**src/rtl/sample_sched_pkg.sv**
```systemverilog
`default_nettype none
// ============================================================================
// Module      : sample_sched_pkg
// Description : Shared state encoding and counter constants for sample_scheduler.
// Revision    : 1.0
// ============================================================================
package sample_sched_pkg;

    localparam int c_STATE_WIDTH = 2;

    localparam logic [c_STATE_WIDTH-1:0] c_ST_IDLE = 2'd0;
    localparam logic [c_STATE_WIDTH-1:0] c_ST_ARM  = 2'd1;
    localparam logic [c_STATE_WIDTH-1:0] c_ST_BUSY = 2'd2;

    typedef enum logic [c_STATE_WIDTH-1:0] {
        IDLE = c_ST_IDLE,
        ARM  = c_ST_ARM,
        BUSY = c_ST_BUSY
    } sched_state_t;

    localparam int c_COUNT_WIDTH = 16;

    // Counters take the low WIDTH bits of this as their saturation value.
    localparam int                           c_COUNT_MAX_WIDTH = 64;
    localparam logic [c_COUNT_MAX_WIDTH-1:0] c_COUNT_SAT       = '1;

endpackage : sample_sched_pkg
`default_nettype wire

```
**src/rtl/sat_counter.sv**
```systemverilog
`default_nettype none
// ============================================================================
// Module      : sat_counter
// Description : Up-counter that sticks at all-ones; synchronous active-high reset.
// Revision    : 1.0
// ============================================================================
module sat_counter #(
    parameter int WIDTH = 16
) (
    input  logic             clk,
    input  logic             rst,
    input  logic             inc,
    output logic [WIDTH-1:0] count
);
    import sample_sched_pkg::*;

    localparam logic [WIDTH-1:0] c_SAT = c_COUNT_SAT[WIDTH-1:0];

    logic [WIDTH-1:0] r_count;

    always_ff @(posedge clk) begin
        if (rst) begin
            r_count <= '0;
        end else if (inc && (r_count != c_SAT)) begin
            r_count <= r_count + 1'b1;
        end
    end

    assign count = r_count;

endmodule : sat_counter
`default_nettype wire

```
**src/rtl/sample_scheduler.sv**
```systemverilog
`default_nettype none
// ============================================================================
// Module      : sample_scheduler
// Description : Starts the DSP engine once per I2S frame, collects its result,
//               and handles muting, overrun counting and an engine watchdog.
// Revision    : 1.0
// ============================================================================
module sample_scheduler
    import sample_sched_pkg::*;
#(
    parameter int DATA_WIDTH     = 16,
    parameter int MUTE_SAMPLES   = 64,
    parameter int TIMEOUT_CYCLES = 2048,
    parameter int COUNT_WIDTH    = c_COUNT_WIDTH
) (
    input  logic                     sys_clk,
    input  logic                     reset,
    input  logic                     enable,
    input  logic                     rx_valid,
    input  logic [DATA_WIDTH-1:0]    rx_sample,
    input  logic                     engine_ready,
    input  logic [DATA_WIDTH-1:0]    engine_out,
    output logic                     tick,
    output logic [DATA_WIDTH-1:0]    engine_in,
    output logic [DATA_WIDTH-1:0]    tx_sample,
    output logic                     frame_done,
    output logic                     overrun,
    output logic [COUNT_WIDTH-1:0]   overrun_count,
    output logic [COUNT_WIDTH-1:0]   timeout_count,
    output logic [c_STATE_WIDTH-1:0] state
);

    localparam int                      c_WD_WIDTH   = $clog2(TIMEOUT_CYCLES + 1);
    localparam logic [c_WD_WIDTH-1:0]   c_WD_LAST    = c_WD_WIDTH'(TIMEOUT_CYCLES - 1);
    localparam int                      c_MUTE_WIDTH = (MUTE_SAMPLES > 0) ? $clog2(MUTE_SAMPLES + 1) : 1;
    localparam logic [c_MUTE_WIDTH-1:0] c_MUTE_LOAD  = c_MUTE_WIDTH'(MUTE_SAMPLES);

    sched_state_t            r_state;
    logic                    r_rx_valid_q;
    logic                    r_tick;
    logic [DATA_WIDTH-1:0]   r_engine_in;
    logic [DATA_WIDTH-1:0]   r_tx_sample;
    logic                    r_frame_done;
    logic                    r_overrun;
    logic [c_MUTE_WIDTH-1:0] r_mute;
    logic [c_WD_WIDTH-1:0]   r_wd;

    sched_state_t            w_state_nxt;
    logic                    w_new_frame;
    logic                    w_tick_nxt;
    logic [DATA_WIDTH-1:0]   w_engine_in_nxt;
    logic [DATA_WIDTH-1:0]   w_tx_sample_nxt;
    logic                    w_frame_done_nxt;
    logic                    w_overrun_nxt;
    logic                    w_timeout_inc;
    logic [c_MUTE_WIDTH-1:0] w_mute_nxt;
    logic [c_WD_WIDTH-1:0]   w_wd_nxt;

    assign w_new_frame = rx_valid & ~r_rx_valid_q;

    always_comb begin
        w_state_nxt      = r_state;
        w_tick_nxt       = 1'b0;
        w_engine_in_nxt  = r_engine_in;
        w_tx_sample_nxt  = r_tx_sample;
        w_frame_done_nxt = 1'b0;
        w_overrun_nxt    = 1'b0;
        w_timeout_inc    = 1'b0;
        w_mute_nxt       = r_mute;
        w_wd_nxt         = r_wd;

        case (r_state)
            IDLE: begin
                if (w_new_frame && enable) begin
                    w_engine_in_nxt = rx_sample;
                    w_tick_nxt      = 1'b1;
                    w_state_nxt     = ARM;
                end
            end
            // Engine still shows ready here; its busy indication lags tick by a cycle.
            ARM: begin
                w_overrun_nxt = w_new_frame;
                w_wd_nxt      = '0;
                w_state_nxt   = BUSY;
            end
            BUSY: begin
                w_overrun_nxt = w_new_frame;
                w_wd_nxt      = r_wd + 1'b1;
                if (engine_ready) begin
                    w_tx_sample_nxt  = (r_mute != '0) ? '0 : engine_out;
                    w_frame_done_nxt = 1'b1;
                    if (r_mute != '0) begin
                        w_mute_nxt = r_mute - 1'b1;
                    end
                    w_state_nxt = IDLE;
                end else if (r_wd == c_WD_LAST) begin
                    w_timeout_inc = 1'b1;
                    w_state_nxt   = IDLE;
                end
            end
            default: begin
                w_state_nxt = IDLE;
            end
        endcase

        // Holding the reload while disabled restarts the mute window at enable rise.
        if (!enable) begin
            w_mute_nxt = c_MUTE_LOAD;
        end
    end

    always_ff @(posedge sys_clk) begin
        if (reset) begin
            r_state      <= IDLE;
            r_rx_valid_q <= 1'b0;
            r_tick       <= 1'b0;
            r_engine_in  <= '0;
            r_tx_sample  <= '0;
            r_frame_done <= 1'b0;
            r_overrun    <= 1'b0;
            r_mute       <= c_MUTE_LOAD;
            r_wd         <= '0;
        end else begin
            r_state      <= w_state_nxt;
            r_rx_valid_q <= rx_valid;
            r_tick       <= w_tick_nxt;
            r_engine_in  <= w_engine_in_nxt;
            r_tx_sample  <= w_tx_sample_nxt;
            r_frame_done <= w_frame_done_nxt;
            r_overrun    <= w_overrun_nxt;
            r_mute       <= w_mute_nxt;
            r_wd         <= w_wd_nxt;
        end
    end

    sat_counter #(
        .WIDTH (COUNT_WIDTH)
    ) u_overrun_cnt (
        .clk   (sys_clk),
        .rst   (reset),
        .inc   (w_overrun_nxt),
        .count (overrun_count)
    );

    sat_counter #(
        .WIDTH (COUNT_WIDTH)
    ) u_timeout_cnt (
        .clk   (sys_clk),
        .rst   (reset),
        .inc   (w_timeout_inc),
        .count (timeout_count)
    );

    assign tick       = r_tick;
    assign engine_in  = r_engine_in;
    assign tx_sample  = r_tx_sample;
    assign frame_done = r_frame_done;
    assign overrun    = r_overrun;
    assign state      = r_state;

endmodule : sample_scheduler
`default_nettype wire

```
**config.mk**
```make
export PLATFORM = asap7
export DESIGN_NAME = sample_scheduler
export DESIGN_NICKNAME = d
export VERILOG_FILES = /design/src/rtl/sample_sched_pkg.sv /design/src/rtl/sat_counter.sv /design/src/rtl/sample_scheduler.sv
export SDC_FILE = /design/constraint.sdc
export NUM_CORES = 1
export LEC_CHECK = 0
export BUFFER_PORTS_ARGS = -buffer_cell BUFx4_ASAP7_75t_R
export CORE_MARGIN = 1.2
export CORE_UTILIZATION = 45
export CORNER = TC
export CTS_BUF_LIST = BUFx4_ASAP7_75t_R BUFx8_ASAP7_75t_R
export CTS_CLUSTER_DIAMETER = 8
export DETAILED_ROUTE_END_ITERATION = 10
export PLACE_DENSITY_LB_ADDON = 0.2
export SYNTH_ARGS = -nofsm -noshare
export SYNTH_HDL_FRONTEND = slang
export SYNTH_SLANG_ARGS = --single-unit
```
**constraint.sdc**
```tcl
# times in ps, capacitances in fF
create_clock -name sys_clk -period 350 [get_ports sys_clk]
set_input_delay 52.5 -clock sys_clk [delete_from_list [all_inputs] [get_ports sys_clk]]
set_output_delay 52.5 -clock sys_clk [all_outputs]
set_load 1 [all_outputs]
```
### After elaboration in Yosys (flattened, before gate mapping)

Cells that the tools add are included.
Widths: inputs -> output; s select.

* logic and storage cells: 53
* output and inout port bits: 69
* bits in registers: 89
* input port bits: 37

* reduce and logical (&&, ||, !) cells: 14
* bitwise operators: 5
* eq/ne operators: 7
* multiplexer cells: 12
* add/subtract/negate cells: 4

Operators with widths (number)
* $add 16x1->16 const B: 2
* $ne 16x16->1 const B: 2
* $pmux 12 s2: 1
* $mux 16: 1
* $add 12x1->12 const B: 1
* $eq 12x11->1 const B: 1
* $reduce_or 2->1: 4
* $reduce_bool 7->1: 1
* $sub 7x1->7 const B: 1
* $mux 1: 6
* $mux 2: 3
* $pmux 2 s3: 1
* $reduce_and 2->1: 3
* $not 1->1: 4
* $logic_and 1x1->1: 3
* $ne 3x3->1 const B: 1
* $reduce_and 3->1: 1
* $eq 2x1->1 const B: 1
* $eq 2x2->1 const B: 1
* $logic_not 2->1: 1
* $ne 2x2->1 const B: 1
* $reduce_bool 2->1: 1
* $and 1x1->1: 1

### Logic depth before layout (Yosys ltp)

Gate-level depths: netlist of the first run.

* depth in word-level cells: 5
* gate-level depth with buffers: 7
* depth with buffers taken out: 5

### Cells and area by module

A second synthesis of the first run with hierarchy kept.

* cell total of the unflattened synthesis: 477
* area total of the unflattened synthesis: 63.233 um^2

Modules (own cells, without submodules)
* sample_scheduler: times used 1, area an instance 37.077 um^2, cells each 287, seq. area each 16.621 um^2
* sat_counter: times used 2, area an instance 13.078 um^2, cells each 95, seq. area each 4.666 um^2

### Worst setup path after synthesis of the first run

No wires, ideal clock.

* path type: reg2reg
* from: reg u_timeout_cnt.r_count[1], in the netlist u_timeout_cnt.count[1]
* to: reg u_timeout_cnt.r_count[10], in the netlist u_timeout_cnt.count[10]
* setup time: 20.3 ps
* cell stages (with the launch flop): 7
* path buffers: 1
* period minus slack after synthesis: 304.4 ps
* path slack: 45.6 ps
* data required time: 329.7 ps
* data arrival time: 284.1 ps
* cells stage by stage: DFFHQNx1 OR5x1 OR4x2 OR3x1 BUFx6f NAND2x1 AND3x1

* longest elaborated chain between the ends: 2
* elaborated cells on any way between the ends: 3
* those cells by class: 1 x add/sub; 1 x eq/ne; 1 x reduce/logical

RTL lines
* start: declaration: line sat_counter.sv:19 `logic [WIDTH-1:0] r_count;`
* start signal: assignment: line sat_counter.sv:25 `r_count <= r_count + 1'b1;`
* branches (longest 2 deep; another with $add 16x1->16)

Several ways; the timed one is not identified.
A chain may end at the register's enable or synchronous reset.

### Final worst setup path of the first run

* from: reg u_timeout_cnt.r_count[4], in the netlist u_timeout_cnt.count[4]
* to: reg u_timeout_cnt.r_count[10], in the netlist u_timeout_cnt.count[10]

The elaborated chain is that of the path after synthesis.

==> summary.log, run 1 <==
INFO  status         run_status=complete, no violations
INFO  clock_tree     ctsHoldBuffers=0
INFO  timing         max_freq=3120MHz
INFO  power_and_ir_drop power.combinational.fraction=0.100
INFO  floorplan      ioPinCount=106
INFO  route          vias=4593
INFO  finish         area_growth=23.4%
INFO  power_and_ir_drop clock_network_fraction_of_design_power=0.320
INFO  clock_tree     cts_num_sinks=89
INFO  synth          yosys_register_bits=89
INFO  timing         minimum_clock_period=321ps
INFO  synth          synth_nets=519
INFO  clock_tree     cts_tree=done
INFO  clock_tree     postCtsSetupBuffers=0
INFO  power_and_ir_drop switching_power=0.000138W
INFO  finish         antennaDiodeCount=0
INFO  run            max-cap-violations=0
INFO  finish         layout.nets=623
INFO  floorplan      core=131um^2
INFO  placed_design  placer_congestion_estimate=0.552
INFO  global_routing global_route_wire_length_before_repair=1.96mm
INFO  floorplan      die_w=14.0um
INFO  placed_design  port_buffers=105
INFO  power_and_ir_drop leakage=76.3nW
INFO  timing         least_margin_pin_slew=119ps
INFO  clock_tree     htreeDepth=3
INFO  finish         layout-drive-gt1-share=0.360
INFO  route          drt_drc_violations_left=0
INFO  worst_setup_path worst-r2r-setup-slack=29ps
INFO  power_and_ir_drop vdd.ir_drop.worst=2.76mV
INFO  route          drt_first_iter_violations=91
INFO  synth          seq_area_frac_synth=0.428
INFO  worst_setup_path worstPathMaxFanout=11
INFO  worst_hold_path holdCritPathClass=in2reg
INFO  route          drt-pass1-iter-count=3
INFO  route          viasPerCell=6.80
INFO  worst_setup_path crit_path_top_delay_cell=DFFHQNx1_ASAP7_75t_R
INFO  timing         clock-skew-final=4.90ps
INFO  floorplan      chipHeight=14.0um
INFO  timing         timing.final.crit_share=0.916
INFO  timing         finalHoldWorstSlack=13.5ps
INFO  clock_tree     clock_latency=66ps
INFO  route          post_drt_wl_per_cell=1.78um
INFO  synth          syn_area_per_cell=0.126um^2
INFO  synth          synth_top_area_cell=DFFHQNx1_ASAP7_75t_R
INFO  floorplan      row_count=42
INFO  worst_setup_path timing.critical_path.from_type=flop
INFO  timing         rsz0062_at_grt=no
INFO  synth          yosys_warnings=1
INFO  synth          yosys.area.top_type_share=0.428
INFO  synth          mappedNetlistArea=60.7um^2
INFO  power_and_ir_drop power-per-cell-area=7140nW/um^2
INFO  power_and_ir_drop intPower=0.000396W
INFO  timing         final_hold_viol_count=0
INFO  worst_setup_path cp_data_arrival_time=374ps
INFO  clock_tree     clk_pin_slew=31ps
INFO  synth          synth_common_cells=DFFHQNx1_ASAP7_75t_R, INVx1_ASAP7_75t_R, OA211x2_ASAP7_75t_R
INFO  floorplan      initial_utilization=0.463
INFO  global_routing grt_start_max_net_pins=24
INFO  timing         setup_viol_count_final=0
INFO  worst_setup_path critPathRequiredTime=403ps
INFO  synth          top_cells_by_area_in_the_synthesized_netlist=DFFHQNx1_ASAP7_75t_R, OA211x2_ASAP7_75t_R, INVx1_ASAP7_75t_R
INFO  route          wl=1.20mm
INFO  timing         finalMaxSlewViolations=0
INFO  worst_setup_path path_cells=OR5x1, OR4x2, OR3x1, NAND2x1, AND3x1
INFO  clock_tree     root_buffer=BUFx4_ASAP7_75t_R
INFO  synth          ys_types=29
INFO  synth          yosys.cell_count.top_type=DFFHQNx1_ASAP7_75t_R
INFO  global_routing global_route.usage.total=0.0749
INFO  timing         timing.setup.tns=0ps
INFO  clock_tree     cts_buffers=9
INFO  global_routing grt_remaining_overflow=0
INFO  global_routing number_of_global_route_vias_before_repair=4266
INFO  clock_tree     postCtsResizedCells=0
INFO  timing         slew_headroom=0.627
INFO  clock_tree     cts.path.max_buffers=2
INFO  power_and_ir_drop seq_power_share=0.580
INFO  synth          async_reset_ff_frac=0
INFO  floorplan      floorplan.die_area=196um^2
INFO  finish         final_core_util=0.571
INFO  placed_design  detailed_place_hpwl=899um
INFO  power_and_ir_drop switching_share=0.259
INFO  route          ant_nets=0
INFO  worst_setup_path cpPeakStageDelay=65ps
INFO  synth          post_synth_inst_count=482
INFO  worst_setup_path worstSetupEndpointType=flop
INFO  synth          ys_dominant_reg_cell=DFFHQNx1_ASAP7_75t_R
INFO  worst_setup_path critical_path_class=reg2reg
## registers in the layout, summed over array words and instances, names as in the netlist, 2 cells and up
| register | count |
|---|---|
| r_mute | 7 |
| engine_in | 16 |
| u_timeout_cnt.count | 16 |
| r_wd | 12 |
| u_overrun_cnt.count | 16 |
| state | 2 |
| tx_sample | 16 |
## final timing paths
check,start,end,cells past startpoint
hold / removal,rx_valid,r_rx_valid_q,2
hold reg to reg,u_timeout_cnt.count[4],u_timeout_cnt.count[4],1
setup / recovery,u_timeout_cnt.count[4],u_timeout_cnt.count[10],5
setup reg to reg,u_timeout_cnt.count[4],u_timeout_cnt.count[10],5
## cell usage in the layout, fill, tap and decap left out
cell	n
AND2x2_ASAP7_75t_R	15
AND3x1_ASAP7_75t_R	28
AND4x1_ASAP7_75t_R	4
AND5x1_ASAP7_75t_R	5
AO21x1_ASAP7_75t_R	33
AO31x2_ASAP7_75t_R	1
AOI211x1_ASAP7_75t_R	2
AOI21x1_ASAP7_75t_R	12
BUFx3_ASAP7_75t_R	9
BUFx4_ASAP7_75t_R	114
BUFx6f_ASAP7_75t_R	1
CKINVDCx5p33_ASAP7_75t_R	1
DFFHQNx1_ASAP7_75t_R	89
INVx1_ASAP7_75t_R	78
INVx2_ASAP7_75t_R	1
INVx3_ASAP7_75t_R	2
INVx4_ASAP7_75t_R	2
INVx5_ASAP7_75t_R	1
INVx6_ASAP7_75t_R	1
NAND2x1_ASAP7_75t_R	35
NAND3x1_ASAP7_75t_R	2
NOR2x1_ASAP7_75t_R	23
NOR3x1_ASAP7_75t_R	5
OA211x2_ASAP7_75t_R	39
OA21x2_ASAP7_75t_R	10
OAI21x1_ASAP7_75t_R	10
OAI22x1_ASAP7_75t_R	1
OR2x2_ASAP7_75t_R	8
OR3x1_ASAP7_75t_R	27
OR4x1_ASAP7_75t_R	17
OR4x2_ASAP7_75t_R	1
OR5x1_ASAP7_75t_R	7
XNOR2x2_ASAP7_75t_R	6
XOR2x2_ASAP7_75t_R	1
## worst max-delay path, delay by kind of cell, from the launching register on
family / cells / cell delay [ps]
DFF: 1 / 65
and+or+nand+nor: 5 / 241
## power groups by stage
stage | Clock (W) | Combinational (W) | Sequential, W
3_5_place_dp | 0 | 0.0000535 | 0.000323
3_3_place_gp | 0 | 0.0000533 | 0.000323
6_report | 0.000171 | 0.0000533 | 0.000310
4_1_cts | 0.000175 | 0.0000538 | 0.000310
2_1_floorplan | 0 | 0.0000310 | 0.000323
5_1_grt | 0.000183 | 0.0000560 | 0.000310
## per-layer routing
metal / part of all wire / vias to the layer above / GRT usage / wire [um]
M7: 0 / - / 0 / 0
M6: 0 / 0 / 0 / 0
M5: 0.055 / 0 / 0.0336 / 66
M1: - / 1849 / - / -
M3: 0.45 / 271 / 0.139 / 542
M4: 0.081 / 73 / 0.0229 / 97
M2: 0.41 / 2400 / 0.173 / 492
## metrics by stage
stage	setup slack (ps)	power, W	cell area (um^2)	std cells
after global routing	18.8	0.000549	74.9	675
after global placement	37.1	0.000377	73.1	659
after CTS	31.7	0.000538	74.9	675
after floorplan	45.6	0.000354	60.7	482
after detailed placement	33.8	0.000377	73.1	659
final	29.3	0.000534	74.9	675
## area by class of cell
class	instances	area (um^2)
Fill cell	678	56.2
Clock buffer	9	0.919
Inverter	79	3.47
Sequential cell	89	26.0
Clock inverter	7	0.860
Multi-Input combinational cell	292	29.6
Timing Repair Buffer	115	11.6
Tap cell	84	2.45
## kinds of logic after synthesis
logic type | synth area share
AO/OA/AOI/OAI | 0.194
XOR/XNOR | 0.0185
buffers and inverters | 0.0851
flip-flops | 0.428
AND/OR/NAND/NOR | 0.275
Note: power is estimated with default switching activity, not from simulation.
==> run 2: changes to the inputs <==
--- a/config.mk
+++ b/config.mk
@@ -6,8 +6,8 @@
 export NUM_CORES = 1
 export LEC_CHECK = 0
 export BUFFER_PORTS_ARGS = -buffer_cell BUFx4_ASAP7_75t_R
-export CORE_MARGIN = 1.2
-export CORE_UTILIZATION = 45
+export CORE_MARGIN = 1
+export CORE_UTILIZATION = 57
 export CORNER = TC
 export CTS_BUF_LIST = BUFx4_ASAP7_75t_R BUFx8_ASAP7_75t_R
 export CTS_CLUSTER_DIAMETER = 8
==> summary.log, run 2 (synthesis gave the netlist of run 1 again) <==
INFO  status         run_status=complete, no violations
INFO  placed_design  detailed_place_hpwl=874um
INFO  clock_tree     clk_pin_slew=28ps
INFO  finish         n_fill_cell=533
INFO  timing         minimum_clock_period=311ps
INFO  finish         most_common_library_cell_in_the_layout_ignoring_fill_and_taps=BUFx4_ASAP7_75t_R
INFO  clock_tree     htreeDepth=3
INFO  timing         slew_headroom=0.669
INFO  run            max-cap-violations=0
INFO  timing         max_freq=3220MHz
INFO  route          drt_drc_violations_left=0
INFO  global_routing global_route.usage.total=0.0915
INFO  finish         antennaDiodeCount=0
INFO  clock_tree     cts_tree=done
INFO  worst_setup_path timing.critical_path.from_type=flop
INFO  worst_setup_path cp_data_arrival_time=366ps
INFO  timing         setup_viol_count_final=0
INFO  timing         final.setup.worst_slack=39.0ps
INFO  floorplan      core=102um^2
INFO  timing         finalMaxSlewViolations=0
INFO  route          m3_wirelength=545um
INFO  placed_design  port_buffers=105
INFO  clock_tree     ctsHoldBuffers=0
INFO  worst_setup_path critical_path_class=reg2reg
INFO  timing         timing.final.crit_share=0.888
INFO  timing         timing.setup.tns=0ps
INFO  finish         regArea=26.0um^2
INFO  clock_tree     postCtsResizedCells=0
INFO  global_routing grt_start_max_net_pins=33
INFO  route          wl=1.15mm
INFO  finish         layout.nets=623
INFO  clock_tree     cts.path.max_buffers=2
INFO  clock_tree     cts_num_sinks=89
INFO  global_routing global_route_wire_length_before_repair=1.85mm
INFO  floorplan      initial_utilization=0.592
INFO  timing         final_hold_viol_count=0
INFO  finish         area_growth=22.4%
INFO  clock_tree     postCtsSetupBuffers=0
INFO  floorplan      row_count=37
INFO  route          drt_first_iter_violations=100
INFO  worst_setup_path worstPathMaxFanout=11
INFO  global_routing number_of_global_route_vias_before_repair=4204
INFO  route          ant_nets=0
INFO  power_and_ir_drop power-per-cell-area=7160nW/um^2
INFO  floorplan      ioPinCount=106
INFO  power_and_ir_drop vdd.ir_drop.worst=3.64mV
INFO  route          route.m4.wl=117um
INFO  finish         final_cell_mix=BUFx4_ASAP7_75t_R, DFFHQNx1_ASAP7_75t_R, INVx1_ASAP7_75t_R, OA211x2_ASAP7_75t_R, NAND2x1_ASAP7_75t_R
INFO  power_and_ir_drop leakage=76.1nW
INFO  timing         clock-skew-final=5.46ps
INFO  worst_hold_path holdCritPathClass=in2reg
INFO  clock_tree     clock_latency=65ps
INFO  floorplan      floorplan.die_area=152um^2
INFO  placed_design  detailedPlace.worstSlack=39.5ps
INFO  worst_setup_path worstSetupEndpointType=flop
INFO  timing         rsz0062_at_grt=no
INFO  worst_setup_path critPathRequiredTime=405ps
INFO  clock_tree     cts_buffers=9
INFO  route          viasPerCell=6.92
INFO  clock_tree     root_buffer=BUFx4_ASAP7_75t_R
INFO  floorplan      die_w=12.3um
INFO  placed_design  placer_congestion_estimate=0.542
INFO  route          m2Wirelength=440um
INFO  timing         least_margin_pin_slew=106ps
INFO  finish         layout-drive-gt1-share=0.359
INFO  route          drt-pass1-iter-count=4
INFO  finish         multiInputGateArea=29.6um^2
INFO  finish         final_core_util=0.725
INFO  route          post_drt_wl_per_cell=1.74um
INFO  global_routing grt_remaining_overflow=0
INFO  route          vias=4593
INFO  floorplan      chipHeight=12.3um
-- run 2: final cells by class --
type,count,share of cell area
Clock buffer,11,0.0161
Clock inverter,4,0.00471
Sequential cell,89,0.349
Timing Repair Buffer,115,0.156
Tap cell,74,0.0291
Inverter,79,0.0467
Multi-Input combinational cell,292,0.398
-- run 2: worst max-delay path, stage by stage (launching register included) --
cell and delay [ps]:
DFFHQNx1_ASAP7_75t_R 64, OR5x1_ASAP7_75t_R 55, OR4x2_ASAP7_75t_R 55, OR3x1_ASAP7_75t_R 63, NAND2x1_ASAP7_75t_R 34, AND3x1_ASAP7_75t_R 29
-- run 2: power breakdown --
group | switching, W | internal (W) | leakage, nW
Clock | 0.000101 | 0.0000667 | 1.84
Combinational | 0.0000221 | 0.0000310 | 54.7
Sequential | 0.00000317 | 0.000307 | 19.6
-- run 2: path summary, 6_finish.rpt --
check,to,cells after the start,startpoint,slack (ps)
worst max-delay path,u_timeout_cnt.count[10],5,u_timeout_cnt.count[4],39
worst min-delay path,r_rx_valid_q,2,rx_valid,15
worst max register to register,u_timeout_cnt.count[10],5,u_timeout_cnt.count[4],39
worst min register to register,u_overrun_cnt.count[11],1,u_overrun_cnt.count[11],57
-- run 2: through the flow --
stage | hold slack, ps | instances | cell area [um^2] | power [W]
after CTS | 14.3 | 664 | 74.3 | 0.000534
final | 14.7 | 664 | 74.3 | 0.000531
after global routing | 11.3 | 664 | 74.3 | 0.000545
after global placement | 55.9 | 649 | 72.7 | 0.000376
after floorplan | 54.4 | 482 | 60.7 | 0.000354
after detailed placement | 57.7 | 649 | 72.7 | 0.000376
-- run 2: per-layer routing --
layer | track usage | share of wire | up-vias
M2 | 0.208 | 0.38 | 2417
M1 | - | - | 1848
M3 | 0.179 | 0.47 | 261
M5 | 0.0282 | 0.044 | 0
M4 | 0.0328 | 0.10 | 67
M6 | 0 | 0 | 0
M7 | 0 | 0 | -
==> run 3: changes to the inputs <==
--- a/config.mk
+++ b/config.mk
@@ -6,13 +6,15 @@
 export NUM_CORES = 1
 export LEC_CHECK = 0
 export BUFFER_PORTS_ARGS = -buffer_cell BUFx4_ASAP7_75t_R
-export CORE_MARGIN = 1
+export CORE_MARGIN = 1.5
 export CORE_UTILIZATION = 57
 export CORNER = TC
 export CTS_BUF_LIST = BUFx4_ASAP7_75t_R BUFx8_ASAP7_75t_R
 export CTS_CLUSTER_DIAMETER = 8
 export DETAILED_ROUTE_END_ITERATION = 10
 export PLACE_DENSITY_LB_ADDON = 0.2
+export RECOVER_POWER = 25
 export SYNTH_ARGS = -nofsm -noshare
 export SYNTH_HDL_FRONTEND = slang
 export SYNTH_SLANG_ARGS = --single-unit
+export TNS_END_PERCENT = 100
==> summary.log, run 3 (synthesis gave the netlist of run 1 again) <==
INFO  status         run_status=complete, no violations
INFO  finish         area_growth=22.8%
INFO  clock_tree     cts_tree=done
INFO  route          routed.top_layer=M5
INFO  worst_setup_path critical_path_buf_inv_count=1
INFO  route          drt-pass1-iter-count=4
INFO  finish         final_cell_mix=BUFx4_ASAP7_75t_R, DFFHQNx1_ASAP7_75t_R, INVx1_ASAP7_75t_R, OA211x2_ASAP7_75t_R, NAND2x1_ASAP7_75t_R
INFO  route          drt_drc_violations_left=0
INFO  clock_tree     htreeDepth=3
INFO  clock_tree     ctsHoldBuffers=0
INFO  route          post_drt_wl_per_cell=1.78um
INFO  floorplan      die_w=13.3um
INFO  placed_design  port_buffers=105
INFO  finish         n_fill_cell=537
INFO  floorplan      floorplan.die_area=177um^2
INFO  floorplan      row_count=37
INFO  run            max-cap-violations=0
INFO  finish         layout-drive-gt1-share=0.360
INFO  worst_setup_path critPathRequiredTime=409ps
INFO  worst_setup_path crit_path_top_delay_cell=DFFHQNx1_ASAP7_75t_R
INFO  global_routing global_route_wire_length_before_repair=1.93mm
INFO  timing         setup_viol_count_final=0
INFO  timing         clock-skew-final=4.31ps
INFO  timing         final_hold_viol_count=0
INFO  timing         slew_headroom=0.618
INFO  route          m3_wirelength=537um
INFO  finish         layout.cell_area.non_filler=74.5um^2
INFO  worst_setup_path critical-path-top-delay-family=simple AND/OR/NAND/NOR gates
INFO  power_and_ir_drop leakage=76.5nW
INFO  placed_design  detailedPlace.worstSlack=41.4ps
INFO  finish         final_core_util=0.727
INFO  global_routing grt_remaining_overflow=0
INFO  clock_tree     cts_buffers=9
INFO  timing         timing.setup.tns=0ps
INFO  route          route.m4.wl=102um
INFO  worst_setup_path timing.critical_path.from_type=flop
INFO  worst_setup_path path_cells=BUFx3, AND3x1, AND2x2, NOR2x1, OA211x2
INFO  clock_tree     clk_pin_slew=27ps
INFO  clock_tree     cts_num_sinks=89
INFO  floorplan      chipHeight=13.3um
INFO  route          ant_nets=0
INFO  route          drt_first_iter_violations=136
INFO  finish         antennaDiodeCount=0
INFO  floorplan      core=102um^2
INFO  placed_design  placement.cell_area=72.8um^2
INFO  clock_tree     cts.path.max_buffers=2
INFO  timing         finalMaxSlewViolations=0
INFO  timing         rsz0062_at_grt=no
INFO  timing         final.setup.worst_slack=39.5ps
INFO  route          m2Wirelength=480um
INFO  worst_setup_path worstPathMaxFanout=29
INFO  global_routing global_route.usage.total=0.0805
INFO  clock_tree     root_buffer=BUFx4_ASAP7_75t_R
INFO  timing         timing.final.crit_share=0.887
INFO  worst_setup_path critical_path_class=reg2reg
INFO  worst_hold_path holdCritPathClass=in2reg
INFO  placed_design  placer_congestion_estimate=0.539
INFO  route          viasPerCell=6.86
INFO  worst_setup_path cp_data_arrival_time=370ps
INFO  worst_setup_path cpPeakStageDelay=67ps
INFO  global_routing number_of_global_route_vias_before_repair=4127
INFO  clock_tree     postCtsResizedCells=0
INFO  clock_tree     postCtsSetupBuffers=0
INFO  power_and_ir_drop power-per-cell-area=7330nW/um^2
INFO  global_routing grt_start_max_net_pins=30
INFO  placed_design  detailed_place_hpwl=908um
INFO  route          wl=1.19mm
INFO  floorplan      ioPinCount=106
INFO  route          vias=4563
INFO  timing         least_margin_pin_slew=122ps
INFO  finish         most_common_library_cell_in_the_layout_ignoring_fill_and_taps=BUFx4_ASAP7_75t_R
INFO  timing         max_freq=3220MHz
INFO  worst_setup_path worstSetupEndpointType=flop
INFO  timing         minimum_clock_period=311ps
INFO  floorplan      initial_utilization=0.592
INFO  finish         layout.nets=623
INFO  power_and_ir_drop vdd.ir_drop.worst=3.63mV
INFO  clock_tree     clock_latency=64ps
## run 3: cell count changes in the layout (fill, tap and decap cells not counted)
| cell | before | now |
|---|---|---|
| INVx6_ASAP7_75t_R | 1 | 0 |
| INVx3_ASAP7_75t_R | 2 | 0 |
| INVx5_ASAP7_75t_R | 0 | 2 |
| BUFx6f_ASAP7_75t_R | 0 | 1 |
| BUFx2_ASAP7_75t_R | 0 | 3 |
| BUFx8_ASAP7_75t_R | 1 | 2 |
| BUFx3_ASAP7_75t_R | 10 | 7 |
## run 3: final cells by class
cell class / count / area, um^2 / area share
Clock inverter: 3 / 0.292 / 0.00391
Multi-Input combinational cell: 292 / 29.6 / 0.397
Tap cell: 74 / 2.16 / 0.0290
Clock buffer: 13 / 1.47 / 0.0198
Inverter: 79 / 3.47 / 0.0466
Timing Repair Buffer: 115 / 11.6 / 0.156
Sequential cell: 89 / 26.0 / 0.348
## run 3: power by group
part | total, W | switching [W] | internal [W]
Combinational | 0.0000526 | 0.0000218 | 0.0000308
Clock | 0.000183 | 0.000103 | 0.0000804
Sequential | 0.000310 | 0.00000311 | 0.000307
Total | 0.000546 | 0.000128 | 0.000418
## run 3: metal layers
layer,up-vias,track usage
M6,0,0
M4,84,0.0253
M2,2336,0.190
M1,1849,-
M5,0,0.0305
M7,-,0
M3,294,0.149
## run 3: path summary, 6_finish.rpt
path	startpoint	to	slack, ps	cells after the start
max	state[0]	tx_sample[4]	39	5
max reg2reg	state[0]	tx_sample[4]	39	5
min	rx_valid	r_rx_valid_q	15	2
min reg2reg	u_timeout_cnt.count[4]	u_timeout_cnt.count[4]	57	1
## run 3: through the flow
stage	total power, W	hold slack (ps)	instances
after floorplan	0.000354	54.4	482
after global placement	0.000376	56.0	649
after detailed placement	0.000377	57.3	649
after CTS	0.000549	13.9	665
after global routing	0.000561	11.5	665
final	0.000546	15.5	665
